$ cat src/rtl/adder_req_master_if.sv
// Operand/result bundle between the host, adder_req_master and my_adder.
// Handshake rule: a transfer happens on a rising clk edge where both valid
// and ready are high; valid must not depend on ready, and the payload must
// stay stable while valid is high and ready is low.
interface adder_req_master_if #(
    parameter int WIDTH = 4
) ();
    // host operand port
    logic             in_valid;
    logic             in_ready;
    logic [WIDTH-1:0] in_a;
    logic [WIDTH-1:0] in_b;
    // adder side
    logic [WIDTH-1:0] add_a;
    logic [WIDTH-1:0] add_b;
    logic [WIDTH-1:0] add_sum;
    logic             add_carry;
    // host result port
    logic             res_valid;
    logic             res_ready;
    logic [WIDTH-1:0] res_sum;
    logic             res_carry;
    logic             res_err;
    // status
    logic [7:0]       err_cnt;
    logic [15:0]      txn_cnt;
    logic             busy;

    modport master (
        input  in_valid, in_a, in_b, add_sum, add_carry, res_ready,
        output in_ready, add_a, add_b, res_valid, res_sum, res_carry,
               res_err, err_cnt, txn_cnt, busy
    );

    modport slave (
        output in_valid, in_a, in_b, add_sum, add_carry, res_ready,
        input  in_ready, add_a, add_b, res_valid, res_sum, res_carry,
               res_err, err_cnt, txn_cnt, busy
    );
endinterface

$ cat src/rtl/adder_req_master.sv
// Initiator for my_adder: buffers host operand pairs in a FIFO, issues one
// pair at a time, samples the adder after ADDER_LAT cycles, checks the
// result against a local sum and hands it back to the host with an error flag.
module adder_req_master #(
    parameter int WIDTH     = 4,
    parameter int DEPTH     = 4,
    parameter int ADDER_LAT = 1
) (
    input  logic                clk,
    input  logic                rst,
    adder_req_master_if.master  bus,
    output logic [1:0]          dbg_state
);
    localparam int AW    = $clog2(DEPTH);
    localparam int PW    = AW + 1;
    localparam int CNT_W = (ADDER_LAT > 0) ? $clog2(ADDER_LAT + 1) : 1;

    typedef enum logic [1:0] {
        IDLE = 2'd0,
        WAIT = 2'd1,
        HOLD = 2'd2
    } state_t;

    state_t state;
    state_t state_nxt;

    // FIFO storage; pointers carry one extra wrap bit to tell full from empty
    logic [2*WIDTH-1:0] mem [DEPTH];
    logic [PW-1:0]      wr_ptr;
    logic [PW-1:0]      rd_ptr;
    logic               fifo_full;
    logic               fifo_empty;
    logic               push;
    logic [2*WIDTH-1:0] rd_data;

    // FSM strobes
    logic pop;
    logic sample;
    logic take;

    logic [CNT_W-1:0] lat_cnt;
    logic [WIDTH-1:0] exp_a;
    logic [WIDTH-1:0] exp_b;
    logic [WIDTH:0]   exp_total;
    logic             mismatch;

    assign fifo_empty = (wr_ptr == rd_ptr);
    assign fifo_full  = (wr_ptr[AW-1:0] == rd_ptr[AW-1:0]) && (wr_ptr[AW] != rd_ptr[AW]);
    assign push       = bus.in_valid && !fifo_full;
    assign rd_data    = mem[rd_ptr[AW-1:0]];

    assign bus.in_ready = !fifo_full;
    assign bus.busy     = !fifo_empty || (state != IDLE);
    assign dbg_state    = state;

    // Reference sum is formed at WIDTH+1 bits so the carry takes part in the check
    assign exp_total = {1'b0, exp_a} + {1'b0, exp_b};
    assign mismatch  = ({bus.add_carry, bus.add_sum} != exp_total);

    // FIFO data array: written on accepted pushes only, no reset needed
    always_ff @(posedge clk) begin
        if (push) begin
            mem[wr_ptr[AW-1:0]] <= {bus.in_a, bus.in_b};
        end
    end

    // FIFO pointers; reset flushes any queued pairs
    always_ff @(posedge clk) begin
        if (rst) begin
            wr_ptr <= '0;
            rd_ptr <= '0;
        end else begin
            if (push) begin
                wr_ptr <= wr_ptr + PW'(1);
            end
            if (pop) begin
                rd_ptr <= rd_ptr + PW'(1);
            end
        end
    end

    // FSM state register
    always_ff @(posedge clk) begin
        if (rst) begin
            state <= IDLE;
        end else begin
            state <= state_nxt;
        end
    end

    // FSM next state and strobes: pop in IDLE, sample when latency expires, release on res_ready
    always_comb begin
        state_nxt = state;
        pop       = 1'b0;
        sample    = 1'b0;
        take      = 1'b0;
        case (state)
            IDLE: begin
                if (!fifo_empty) begin
                    pop       = 1'b1;
                    state_nxt = WAIT;
                end
            end
            WAIT: begin
                if (lat_cnt == '0) begin
                    sample    = 1'b1;
                    state_nxt = HOLD;
                end
            end
            HOLD: begin
                if (bus.res_ready) begin
                    take      = 1'b1;
                    state_nxt = IDLE;
                end
            end
            default: state_nxt = IDLE;
        endcase
    end

    // Issue registers and latency counter; add_a/add_b hold the last pair between transactions
    always_ff @(posedge clk) begin
        if (rst) begin
            bus.add_a <= '0;
            bus.add_b <= '0;
            exp_a     <= '0;
            exp_b     <= '0;
            lat_cnt   <= '0;
        end else begin
            if (pop) begin
                bus.add_a <= rd_data[2*WIDTH-1:WIDTH];
                bus.add_b <= rd_data[WIDTH-1:0];
                exp_a     <= rd_data[2*WIDTH-1:WIDTH];
                exp_b     <= rd_data[WIDTH-1:0];
                lat_cnt   <= CNT_W'(ADDER_LAT);
            end else if ((state == WAIT) && (lat_cnt != '0)) begin
                lat_cnt <= lat_cnt - CNT_W'(1);
            end
        end
    end

    // Result capture, host release and counters
    always_ff @(posedge clk) begin
        if (rst) begin
            bus.res_valid <= 1'b0;
            bus.res_sum   <= '0;
            bus.res_carry <= 1'b0;
            bus.res_err   <= 1'b0;
            bus.err_cnt   <= '0;
            bus.txn_cnt   <= '0;
        end else begin
            if (sample) begin
                bus.res_valid <= 1'b1;
                bus.res_sum   <= bus.add_sum;
                bus.res_carry <= bus.add_carry;
                bus.res_err   <= mismatch;
                if (mismatch && (bus.err_cnt != 8'hFF)) begin
                    bus.err_cnt <= bus.err_cnt + 8'd1;
                end
            end
            if (take) begin
                bus.res_valid <= 1'b0;
                bus.txn_cnt   <= bus.txn_cnt + 16'd1;
            end
        end
    end
endmodule
$ cat src/flat_wrapper.sv
// flat-port wrapper written by rule: the top's interface ports become plain ports
module adder_req_master_flat 
#(
    parameter int WIDTH     = 4,
    parameter int DEPTH     = 4,
    parameter int ADDER_LAT = 1
)
  (clk, rst, dbg_state, bus_in_valid, bus_in_a, bus_in_b, bus_add_sum, bus_add_carry, bus_res_ready, bus_in_ready, bus_add_a, bus_add_b, bus_res_valid, bus_res_sum, bus_res_carry, bus_res_err, bus_err_cnt, bus_txn_cnt, bus_busy);
  adder_req_master_if #(.WIDTH(WIDTH)) bus_i ();
  input  logic clk;
  input  logic rst;
  output logic [1:0] dbg_state;
  input wire logic [$bits(bus_i.in_valid)-1:0] bus_in_valid;
  input wire logic [$bits(bus_i.in_a)-1:0] bus_in_a;
  input wire logic [$bits(bus_i.in_b)-1:0] bus_in_b;
  input wire logic [$bits(bus_i.add_sum)-1:0] bus_add_sum;
  input wire logic [$bits(bus_i.add_carry)-1:0] bus_add_carry;
  input wire logic [$bits(bus_i.res_ready)-1:0] bus_res_ready;
  output wire logic [$bits(bus_i.in_ready)-1:0] bus_in_ready;
  output wire logic [$bits(bus_i.add_a)-1:0] bus_add_a;
  output wire logic [$bits(bus_i.add_b)-1:0] bus_add_b;
  output wire logic [$bits(bus_i.res_valid)-1:0] bus_res_valid;
  output wire logic [$bits(bus_i.res_sum)-1:0] bus_res_sum;
  output wire logic [$bits(bus_i.res_carry)-1:0] bus_res_carry;
  output wire logic [$bits(bus_i.res_err)-1:0] bus_res_err;
  output wire logic [$bits(bus_i.err_cnt)-1:0] bus_err_cnt;
  output wire logic [$bits(bus_i.txn_cnt)-1:0] bus_txn_cnt;
  output wire logic [$bits(bus_i.busy)-1:0] bus_busy;
  assign bus_i.in_valid = bus_in_valid;
  assign bus_i.in_a = bus_in_a;
  assign bus_i.in_b = bus_in_b;
  assign bus_i.add_sum = bus_add_sum;
  assign bus_i.add_carry = bus_add_carry;
  assign bus_i.res_ready = bus_res_ready;
  assign bus_in_ready = bus_i.in_ready;
  assign bus_add_a = bus_i.add_a;
  assign bus_add_b = bus_i.add_b;
  assign bus_res_valid = bus_i.res_valid;
  assign bus_res_sum = bus_i.res_sum;
  assign bus_res_carry = bus_i.res_carry;
  assign bus_res_err = bus_i.res_err;
  assign bus_err_cnt = bus_i.err_cnt;
  assign bus_txn_cnt = bus_i.txn_cnt;
  assign bus_busy = bus_i.busy;
  adder_req_master #(.WIDTH(WIDTH), .DEPTH(DEPTH), .ADDER_LAT(ADDER_LAT)) u_core (.clk(clk), .rst(rst), .bus(bus_i), .dbg_state(dbg_state));
endmodule
$ cat config.mk
export PLATFORM = ihp-sg13g2
export DESIGN_NAME = adder_req_master_flat
export DESIGN_NICKNAME = d
export VERILOG_FILES = /design/src/rtl/adder_req_master_if.sv /design/src/rtl/adder_req_master.sv /design/src/flat_wrapper.sv
export SDC_FILE = /design/constraint.sdc
export NUM_CORES = 1
export LEC_CHECK = 0
export ABC_AREA = 1
export BUFFER_PORTS_ARGS = -buffer_cell sg13g2_buf_2
export CORE_ASPECT_RATIO = 0.7
export CORE_MARGIN = 35
export CORE_UTILIZATION = 51
export DETAILED_ROUTE_END_ITERATION = 6
export HOLD_SLACK_MARGIN = 0.15
export PLACE_DENSITY = 0.82
export SETUP_SLACK_MARGIN = 0.15
export SYNTH_ARGS = -nofsm -noshare
export SYNTH_HDL_FRONTEND = slang
export SYNTH_SLANG_ARGS = --single-unit
export TNS_END_PERCENT = 5
$ cat constraint.sdc
create_clock -name clk -period 3.8 [get_ports clk]
set_input_delay 0.57 -clock clk [delete_from_list [all_inputs] [get_ports clk]]
set_output_delay 0.57 -clock clk [all_outputs]
set_load 0.01 [all_outputs]
==> impl_metrics.ini, run 1 <==
[grt]
grt_use_total_pct = 5.23
grt_overflow_total = 0
grt_max_degree = 17
grt_pass1_wl_mm = 20.7
grt_antenna_before_repair = 0
grt_pass1_vias = 3169

[timing]
hold_violations = 0
relSlewSlack_pct = 83.5
setup_violations = 0
worstMarginPinSlew_ns = 0.414
setup-tns-final_ns = 0
rsz0062_at_grt = no
fanout_violations = 1
min_period_ns = 1.80
finalCritPeriodShare_pct = 47.5
fin_ws_ns = 2.00
drv_slew = 0
fmax_mhz = 554
whs_ns = 0.288
fin_skew_ns = 0.00343

[logic_synthesis]
synth_cells = 411
synth-seq-cells = 80
synth_comb_area_leader = simple AND/OR/NAND/NOR gates
syn_area_per_cell_um2 = 16.4
synthDistinctLibCells = 23
synthFlopType = dfrbpq_1
ys_top_cells_by_area = dfrbpq_1, nand2_1, o21ai_1, a21oi_1, nor2_1
yosys.area.top_type_share_pct = 58.0
synth-simple-area-share_pct = 18.3
synth_xor_xnor_area_share_pct = 4.51
yosysSeqAreaShare_pct = 58.0
synth_compound_area_share_pct = 13.9
netlist_area_um2 = 6750
yosysWarnings = 1
muxShareOfSynthArea_pct = 0
yosys.area.top_type = dfrbpq_1

[route]
wl_metal3_mm = 5.96
wl_metal4_um = 229
drt-wirelength-per-cell_um = 23.4
dr.pass1.iters = 4
ant_nets = 0
drc = 0
via_per_inst = 5.44
wl_metal2_mm = 7.24
via_count = 3120
drtIter0Drc = 199
drt-total-wl_mm = 13.5

[flow_run]
maxCapViolCount = 0

[setup_path]
cp-end-kind = flop
reg2regPathDepth = 9
cp_max_fo = 5
criticalPathCategory = in -> reg
worstReg2RegEnd = u_core.bus.txn_cnt[15]
crit_required_ns = 4.02
critPathLaunchType = input port
crit_arrival_ns = 2.02
rrSetupSlack_ns = 2.05
r2r-start = u_core.dbg_state[1]

[floorplanning]
rows = 24
die_x_um = 208
die_y_um = 166
ioPinCount = 60
core-area_um2 = 12500
die-area_um2 = 34500
nWellTaps = 0
start_util_pct = 54.2

[clock_tree]
insertion_delay_ns = 0.34
clockRootBuffer = buf_4
postCtsSetupBuffers = 0
cts-resized-gates = 0
clk_path_buf_depth = 2
cts.sinks = 80
path_clk_slew_ns = 0.03
cts_tree = built
cts_inserted_buffers = 17
cts_hold_buf = 0
h-tree-depth = 4

[final_layout]
final_cell_mix = dfrbpq_1, tiehi, nand2_1, buf_2, o21ai_1
fillers = 629
nNetsFinal = 593
drive_above_1_share_pct = 14.3
post_layout_nonfiller_instances = 574
diodes = 0
area_growth_pct = 23.1

[status]
violations = fanout limit
status = finished, violations left

[worst_hold_path]
whs_endpoint = u_core.mem[1][7]
worstHoldStart = u_core.mem[1][7]
worst_hold_path.num_cells = 2
hold_class = reg -> reg

[power]
peakVddDrop_mv = 3.09
p_leak_nw = 297
power.density_nw_per_um2 = 311
power_w = 0.00259

[placement]
detailedPlace.worstSlack_ns = 1.73
dpl.hpwl_mm = 10.8
gp_congestion = 0.523
portBuffers = 59
place_inst = 557
==> layout make-up <==
cell class	instances	area (µm²)	area share, %
Timing Repair Buffer	81	695	8.36
Multi-Input combinational cell	273	2480	29.9
Clock buffer	17	392	4.72
Sequential cell	80	3920	47.2
Tie cell	80	581	6.99
Inverter	43	240	2.88
==> sequential cells by signal (all words and copies together), names as in the netlist <==
name                  count
u_core.bus.res_valid      1
u_core.dbg_state          2
u_core.bus.res_carry      1
u_core.mem               32
u_core.wr_ptr             3
u_core.exp_b              4
u_core.bus.res_err        1
u_core.rd_ptr             3
u_core.exp_a              4
u_core.bus.res_sum        4
u_core.bus.txn_cnt       16
u_core.bus.err_cnt        8
u_core.lat_cnt            1
==> synth_stat cells (6+ instances only) <==
cell and n:
buf_1 14, o21ai_1 48, nand3_1 12, a221oi_1 8
nand2_1 61, xor2_1 7, nor2_1 41, nor2b_1 6
inv_1 42, xnor2_1 14, nor3_1 20, dfrbpq_1 80
a21oi_1 43
==> critical path: stages <==
cell and delay (ns):
buf_2 0.06, nand3_1 0.15, nor2_2 0.12, nand4_1 0.21
nor3_2 0.17, nand4_1 0.20, nor3_2 0.19, nand3_1 0.21
nand2b_2 0.06, nor2b_2 0.10
==> through the flow <==
stage	utilization, %	instance area (µm²)
after floorplan	-	7320
after global placement	63.6	7920
after detailed placement	63.6	7920
after CTS	66.7	8310
after global routing	66.7	8310
final	66.7	8310
==> worst max path at each step <==
| stage | depth (start not counted) | start | endpoint | slack [ns] |
|---|---|---|---|---|
| after floorplan | 9 | bus_res_ready | u_core.bus.txn_cnt[15] | 2.02 |
| after global placement | 10 | bus_res_ready | u_core.bus.txn_cnt[15] | 1.85 |
| after detailed placement | 10 | bus_res_ready | u_core.bus.txn_cnt[15] | 1.73 |
| after CTS | 10 | bus_res_ready | u_core.bus.txn_cnt[15] | 2.04 |
| after global routing | 10 | bus_res_ready | u_core.bus.txn_cnt[15] | 1.88 |
| final | 10 | bus_res_ready | u_core.bus.txn_cnt[15] | 2.00 |
==> per-layer routing <==
| layer | track usage [%] | part of all wire (%) | vias to the layer above |
|---|---|---|---|
| Metal1 | - | - | 1670 |
| Metal2 | 12.8 | 54 | 1372 |
| Metal3 | 8.49 | 44 | 67 |
| Metal4 | 0.0370 | 1.7 | 11 |
| Metal5 | 0 | 0.22 | - |
==> cells by family (layout without fill, tap and decap cells) <==
logic type      count (synthesis)  count (layout)
xor+xnor                       21              21
simple gates                  153             153
other cells                     1              80
buf+inv                        57             141
flops                          80              80
compound gates                 99              99
==> report_power, final <==
part | total [W] | switching, W | internal [W]
combinational | 0.000551 | 0.000335 | 0.000215
sequential | 0.00151 | 0.0000960 | 0.00141
clock | 0.000526 | 0.000208 | 0.000317
total | 0.00259 | 0.000640 | 0.00195
Power figures use the tool's default switching activity.
==> inputs of run 2 (changes only) <==
--- a/config.mk
+++ b/config.mk
@@ -12,7 +12,7 @@
 export CORE_UTILIZATION = 51
 export DETAILED_ROUTE_END_ITERATION = 6
 export HOLD_SLACK_MARGIN = 0.15
-export PLACE_DENSITY = 0.82
+export PLACE_DENSITY = 0.85
 export SETUP_SLACK_MARGIN = 0.15
 export SYNTH_ARGS = -nofsm -noshare
 export SYNTH_HDL_FRONTEND = slang
==> constraint.sdc (replaced) <==
create_clock -name clk -period 1.63 [get_ports clk]
set_input_delay 0.2445 -clock clk [delete_from_list [all_inputs] [get_ports clk]]
set_output_delay 0.2445 -clock clk [all_outputs]
set_load 0.01 [all_outputs]
==> run 2 against run 1 <==
The run still ends with fanout limit unresolved. Utilization up 3.2 points. Global-route usage up 0.18 points. Clock power up 140%. Largest cell class unchanged.
==> impl_metrics.ini, run 2 (synthesis results as in run 1) <==
[floorplanning]
ioPinCount = 60
die_x_um = 208
rows = 24
core-area_um2 = 12500
start_util_pct = 54.2
die-area_um2 = 34500
die_y_um = 166
nWellTaps = 0

[final_layout]
final_cell_mix = tiehi, dfrbpq_1, buf_2, nand2_1, o21ai_1
largest_register_ffs = 32
nNetsFinal = 621
final_cell_area_um2 = 8710
area_growth_pct = 29.0
drive_above_1_share_pct = 15.6
diodes = 0
post_layout_nonfiller_instances = 602
final_util_pct = 69.9
mostFrequentLayoutCell = tiehi

[setup_path]
r2r-start = u_core.dbg_state[1]
crit_arrival_ns = 1.67
criticalPathCategory = reg -> reg
crit_path_max_incr_delay_ns = 0.22
crit_required_ns = 1.85
cpMaxStageDelayCell = dfrbpq_1
reg2regPathDepth = 9
critPathLaunch = u_core.dbg_state[1]
critPathLaunchType = flop
cp-end-kind = flop
crit_chain = nand3_1, nor2_2, nand4_1, nor3_2, nand4_1, nor3_2, nand3_1, nand2b_2, nor2b_2
worstReg2RegEnd = u_core.bus.txn_cnt[15]
rrSetupSlack_ns = 0.18
crit_path_end = u_core.bus.txn_cnt[15]
cp_max_fo = 5

[placement]
gp_congestion = 0.524
dpl.hpwl_mm = 11.1
placed_area_um2 = 8010
place_inst = 564
portBuffers = 59

[power]
power.density_nw_per_um2 = 703
peakVddDrop_mv = 5.94
p_leak_nw = 281

[route]
dr.pass1.iters = 4
drt-total-wl_mm = 14.0
drc = 0
drtIter0Drc = 155
ant_nets = 0
via_per_inst = 5.43
via_count = 3270
drt-wirelength-per-cell_um = 23.3

[status]
violations = fanout limit
status = finished, violations left

[clock_tree]
h-tree-depth = 4
cts_inserted_buffers = 17
path_clk_slew_ns = 0.03
cts_tree = built
cts.sinks = 80
clk_path_buf_depth = 2
clockRootBuffer = buf_4
insertion_delay_ns = 0.34

[grt]
grt_max_degree = 17
grt_use_total_pct = 5.41
grt_pass1_vias = 3266
grt_antenna_before_repair = 0
grt_pass1_wl_mm = 21.2
grt_overflow_total = 0

[timing]
fanout_violations = 1
whs_ns = 0.198
fmax_mhz = 688
finalCritPeriodShare_pct = 89.2
min_period_ns = 1.45
drv_slew = 0
relSlewSlack_pct = 84.3
fin_skew_ns = 0.00664
setup-tns-final_ns = 0
worstMarginPinSlew_ns = 0.393
hold_violations = 0
setup_violations = 0
rsz0062_at_grt = yes

[worst_hold_path]
hold_class = in -> reg

[flow_run]
maxCapViolCount = 0
[run 2: changes by cell type in the layout (fill, tap and decap cells not counted)]
cell / before / now
dlygate4sd3_1: 0 / 15
nand2_1: 61 / 59
buf_2: 59 / 63
nor2b_2: 1 / 2
a21oi_1: 43 / 42
buf_8: 16 / 18
dfrbpq_2: 0 / 2
a21oi_2: 0 / 1
nand2_2: 0 / 2
buf_1: 22 / 29
nor2b_1: 6 / 5
dfrbpq_1: 80 / 78
[run 2: stage by stage]
| stage | total power (W) | setup slack, ns |
|---|---|---|
| after floorplan | 0.00432 | 0.172 |
| after global placement | 0.00477 | 0.128 |
| after detailed placement | 0.00485 | 0.0519 |
| after CTS | 0.00613 | 0.145 |
| after global routing | 0.00642 | 0.0446 |
| final | 0.00612 | 0.176 |
[run 2: power by group]
part | total, W | internal, W | switching (W)
logic | 0.00136 | 0.000557 | 0.000807
registers | 0.00352 | 0.00330 | 0.000221
clock network | 0.00124 | 0.000739 | 0.000498
[run 2: routing by layer]
| metal | routed length (µm) | global-route usage [%] |
|---|---|---|
| Metal2 | 7580 | 12.9 |
| Metal5 | 7 | 0 |
| Metal4 | 334 | 0 |
| Metal3 | 6110 | 9.03 |
[run 2: layout make-up]
cell class / count / area [µm²]
multi-input combinational: 273 / 2500
sequential: 80 / 3920
inverter: 43 / 240
clock buffer: 17 / 392
tie: 80 / 581
timing repair buffer: 109 / 1070
fill: 598 / 3740
[run 2: timing repair]
action | 4_1_cts | 5_1_grt
hold buffers | 14 | 1
setup buffers | 1 | 5
resized for setup | 2 | 6
gates cloned | 0 | 0
setup endpoints to repair | 3 | 21
hold endpoints to repair | 32 | 2
pin swaps | 0 | 5
[run 2: how the worst min path moves through the flow]
stage	from	to	slack (ns)	cells past startpoint
after detailed placement	u_core.mem[2][3]	u_core.mem[2][3]	0.28	2
after floorplan	u_core.mem[1][0]	u_core.mem[1][0]	0.27	2
after CTS	bus_in_b[2]	u_core.mem[1][2]	0.15	3
after global routing	bus_in_valid	u_core.wr_ptr[0]	0.18	5
after global placement	u_core.mem[2][3]	u_core.mem[2][3]	0.28	2
final	bus_in_valid	u_core.wr_ptr[0]	0.20	5
[run 2: worst max-delay path: cells and delay by family (launching register included)]
family / cells / cell delay, ns
AND/OR/NAND/NOR: 9 / 1.12
flip-flops: 1 / 0.22
==> inputs of run 3 (changes only) <==
--- a/config.mk
+++ b/config.mk
@@ -12,7 +12,7 @@
 export CORE_UTILIZATION = 51
 export DETAILED_ROUTE_END_ITERATION = 6
 export HOLD_SLACK_MARGIN = 0.15
-export PLACE_DENSITY = 0.85
+export PLACE_DENSITY = 0.82
 export SETUP_SLACK_MARGIN = 0.15
 export SYNTH_ARGS = -nofsm -noshare
 export SYNTH_HDL_FRONTEND = slang
==> constraint.sdc (replaced) <==
create_clock -name clk -period 1.7 [get_ports clk]
set_input_delay 0.255 -clock clk [delete_from_list [all_inputs] [get_ports clk]]
set_output_delay 0.255 -clock clk [all_outputs]
set_load 0.01 [all_outputs]
==> run 3 against run 2 <==
The flow still finishes with violations (fanout limit). Global-route usage decreased by 0.21 points. Die area did not move. Non-clock buffer count decreased by 8. Utilization shrank 1.0 points. Wire length is 4.3% lower. Clock power shrank 4%. Largest power group unchanged.
==> impl_metrics.ini, run 3 (synthesis results as in run 1) <==
[status]
status = finished, violations left
violations = fanout limit

[final_layout]
multi_input_area_um2 = 2490
final_util_pct = 68.9
fillers = 589
area_growth_pct = 27.1
drive_above_1_share_pct = 14.1
diodes = 0
largest_register_ffs = 32
nNetsFinal = 613
final_cell_mix = dfrbpq_1, tiehi, nand2_1, buf_2, o21ai_1
seq_area_um2 = 3920
final_cell_area_um2 = 8580

[grt]
grt_pass1_vias = 3282
grt_antenna_before_repair = 0
grt_overflow_total = 0
grt_use_total_pct = 5.20
grt_max_degree = 17
grt_pass1_wl_mm = 20.7

[placement]
placed_area_um2 = 7950
gp_congestion = 0.525
portBuffers = 59
dpl.hpwl_mm = 10.6

[clock_tree]
insertion_delay_ns = 0.33
cts_tree = built
path_clk_slew_ns = 0.03
clockRootBuffer = buf_4
cts.sinks = 80
h-tree-depth = 4
clk_path_buf_depth = 2
cts_inserted_buffers = 17

[route]
drc = 0
dr.pass1.iters = 4
via_per_inst = 5.40
ant_nets = 0
highest_layer = Metal4
via_count = 3205
drtIter0Drc = 163
wl_metal3_mm = 5.97
wl_metal4_um = 338
drt-total-wl_mm = 13.4
drt-wirelength-per-cell_um = 22.6
wl_metal2_mm = 7.11

[flow_run]
maxCapViolCount = 0

[timing]
worstMarginPinSlew_ns = 0.366
whs_ns = 0.164
fanout_violations = 1
setup-tns-final_ns = 0
rsz0062_at_grt = yes
relSlewSlack_pct = 85.4
min_period_ns = 1.56
hold_violations = 0
fmax_mhz = 640
setup_violations = 0
fin_skew_ns = 0.00498
finalCritPeriodShare_pct = 91.9
drv_slew = 0

[setup_path]
rrSetupSlack_ns = 0.14
critPathLaunchType = flop
criticalPathCategory = reg -> reg
cp-end-kind = flop
worstReg2RegEnd = u_core.bus.err_cnt[0]
cp_max_fo = 6
crit_arrival_ns = 1.77
crit_required_ns = 1.91
reg2regPathDepth = 11
r2r-start = u_core.exp_a[1]

[floorplanning]
start_util_pct = 54.2
core-area_um2 = 12500
die_x_um = 208
rows = 24
die-area_um2 = 34500
nWellTaps = 0
ioPinCount = 60
die_y_um = 166

[worst_hold_path]
worst_hold_path.num_cells = 3
hold_class = in -> reg
worstHoldStart = bus_in_a[3]
whs_endpoint = u_core.mem[3][7]

[power]
power.density_nw_per_um2 = 680
p_leak_nw = 292
peakVddDrop_mv = 7.69
==> run 3: cell count changes in the layout (fill, tap and decap cells not counted), moves of 2 or more <==
cell	before	now
dfrbpq_2	2	0
buf_8	18	16
dfrbpq_1	78	80
buf_2	63	60
dlygate4sd3_1	15	13
==> run 3: what timing repair did <==
item,CTS,global route
hold buffers,10,3
endpoints found under the hold margin,12,8
pin swaps,0,2
gates resized for setup,0,1
cloned,0,0
setup buffers,1,2
setup endpoints to repair,6,17
==> run 3: through the flow <==
| stage | cells | worst slack [ns] | power [W] |
|---|---|---|---|
| floorplan | 490 | 0.232 | 0.00414 |
| global placement | 561 | 0.112 | 0.00456 |
| detailed placement | 561 | 0.0419 | 0.00462 |
| CTS | 589 | 0.128 | 0.00584 |
| global route | 594 | 0.0270 | 0.00610 |
| finish | 594 | 0.137 | 0.00583 |
==> run 3: cell type report <==
class	count	area share (%)
sequential	80	45.7
multi-input combinational	273	29.0
timing repair buffer	101	11.2
tie	80	6.77
clock buffer	17	4.57
inverter	43	2.79
==> run 3: routing by layer <==
layer	track usage [%]	up-vias
Metal4	0.136	0
Metal5	0	-
Metal3	8.50	71
Metal1	-	1709
Metal2	12.5	1425
==> run 3: power by group <==
group | switching (W) | internal, W
sequential | 0.000233 | 0.00316
combinational | 0.000746 | 0.000510
clock | 0.000477 | 0.000708
==> run 3: worst max-delay path by stage <==
stage,end,cells past startpoint,from
4_1_cts,u_core.bus.err_cnt[0],11,u_core.exp_a[0]
3_3_place_gp,u_core.bus.txn_cnt[15],10,bus_res_ready
3_5_place_dp,u_core.bus.txn_cnt[15],10,bus_res_ready
6_report,u_core.bus.err_cnt[0],11,u_core.exp_a[1]
2_1_floorplan,u_core.bus.txn_cnt[15],9,bus_res_ready
5_1_grt,u_core.bus.err_cnt[0],11,u_core.exp_b[1]
==> run 3: critical path, cell delays in order, from the launching register on <==
cell and delay (ns):
dfrbpq_1 0.24, xnor2_1 0.14, o21ai_1 0.19, nand2_1 0.08, nand2_1 0.06, xnor2_1 0.10
xnor2_1 0.11, nand3_1 0.11, buf_1 0.12, buf_1 0.13, a21oi_1 0.10, nor3_1 0.05
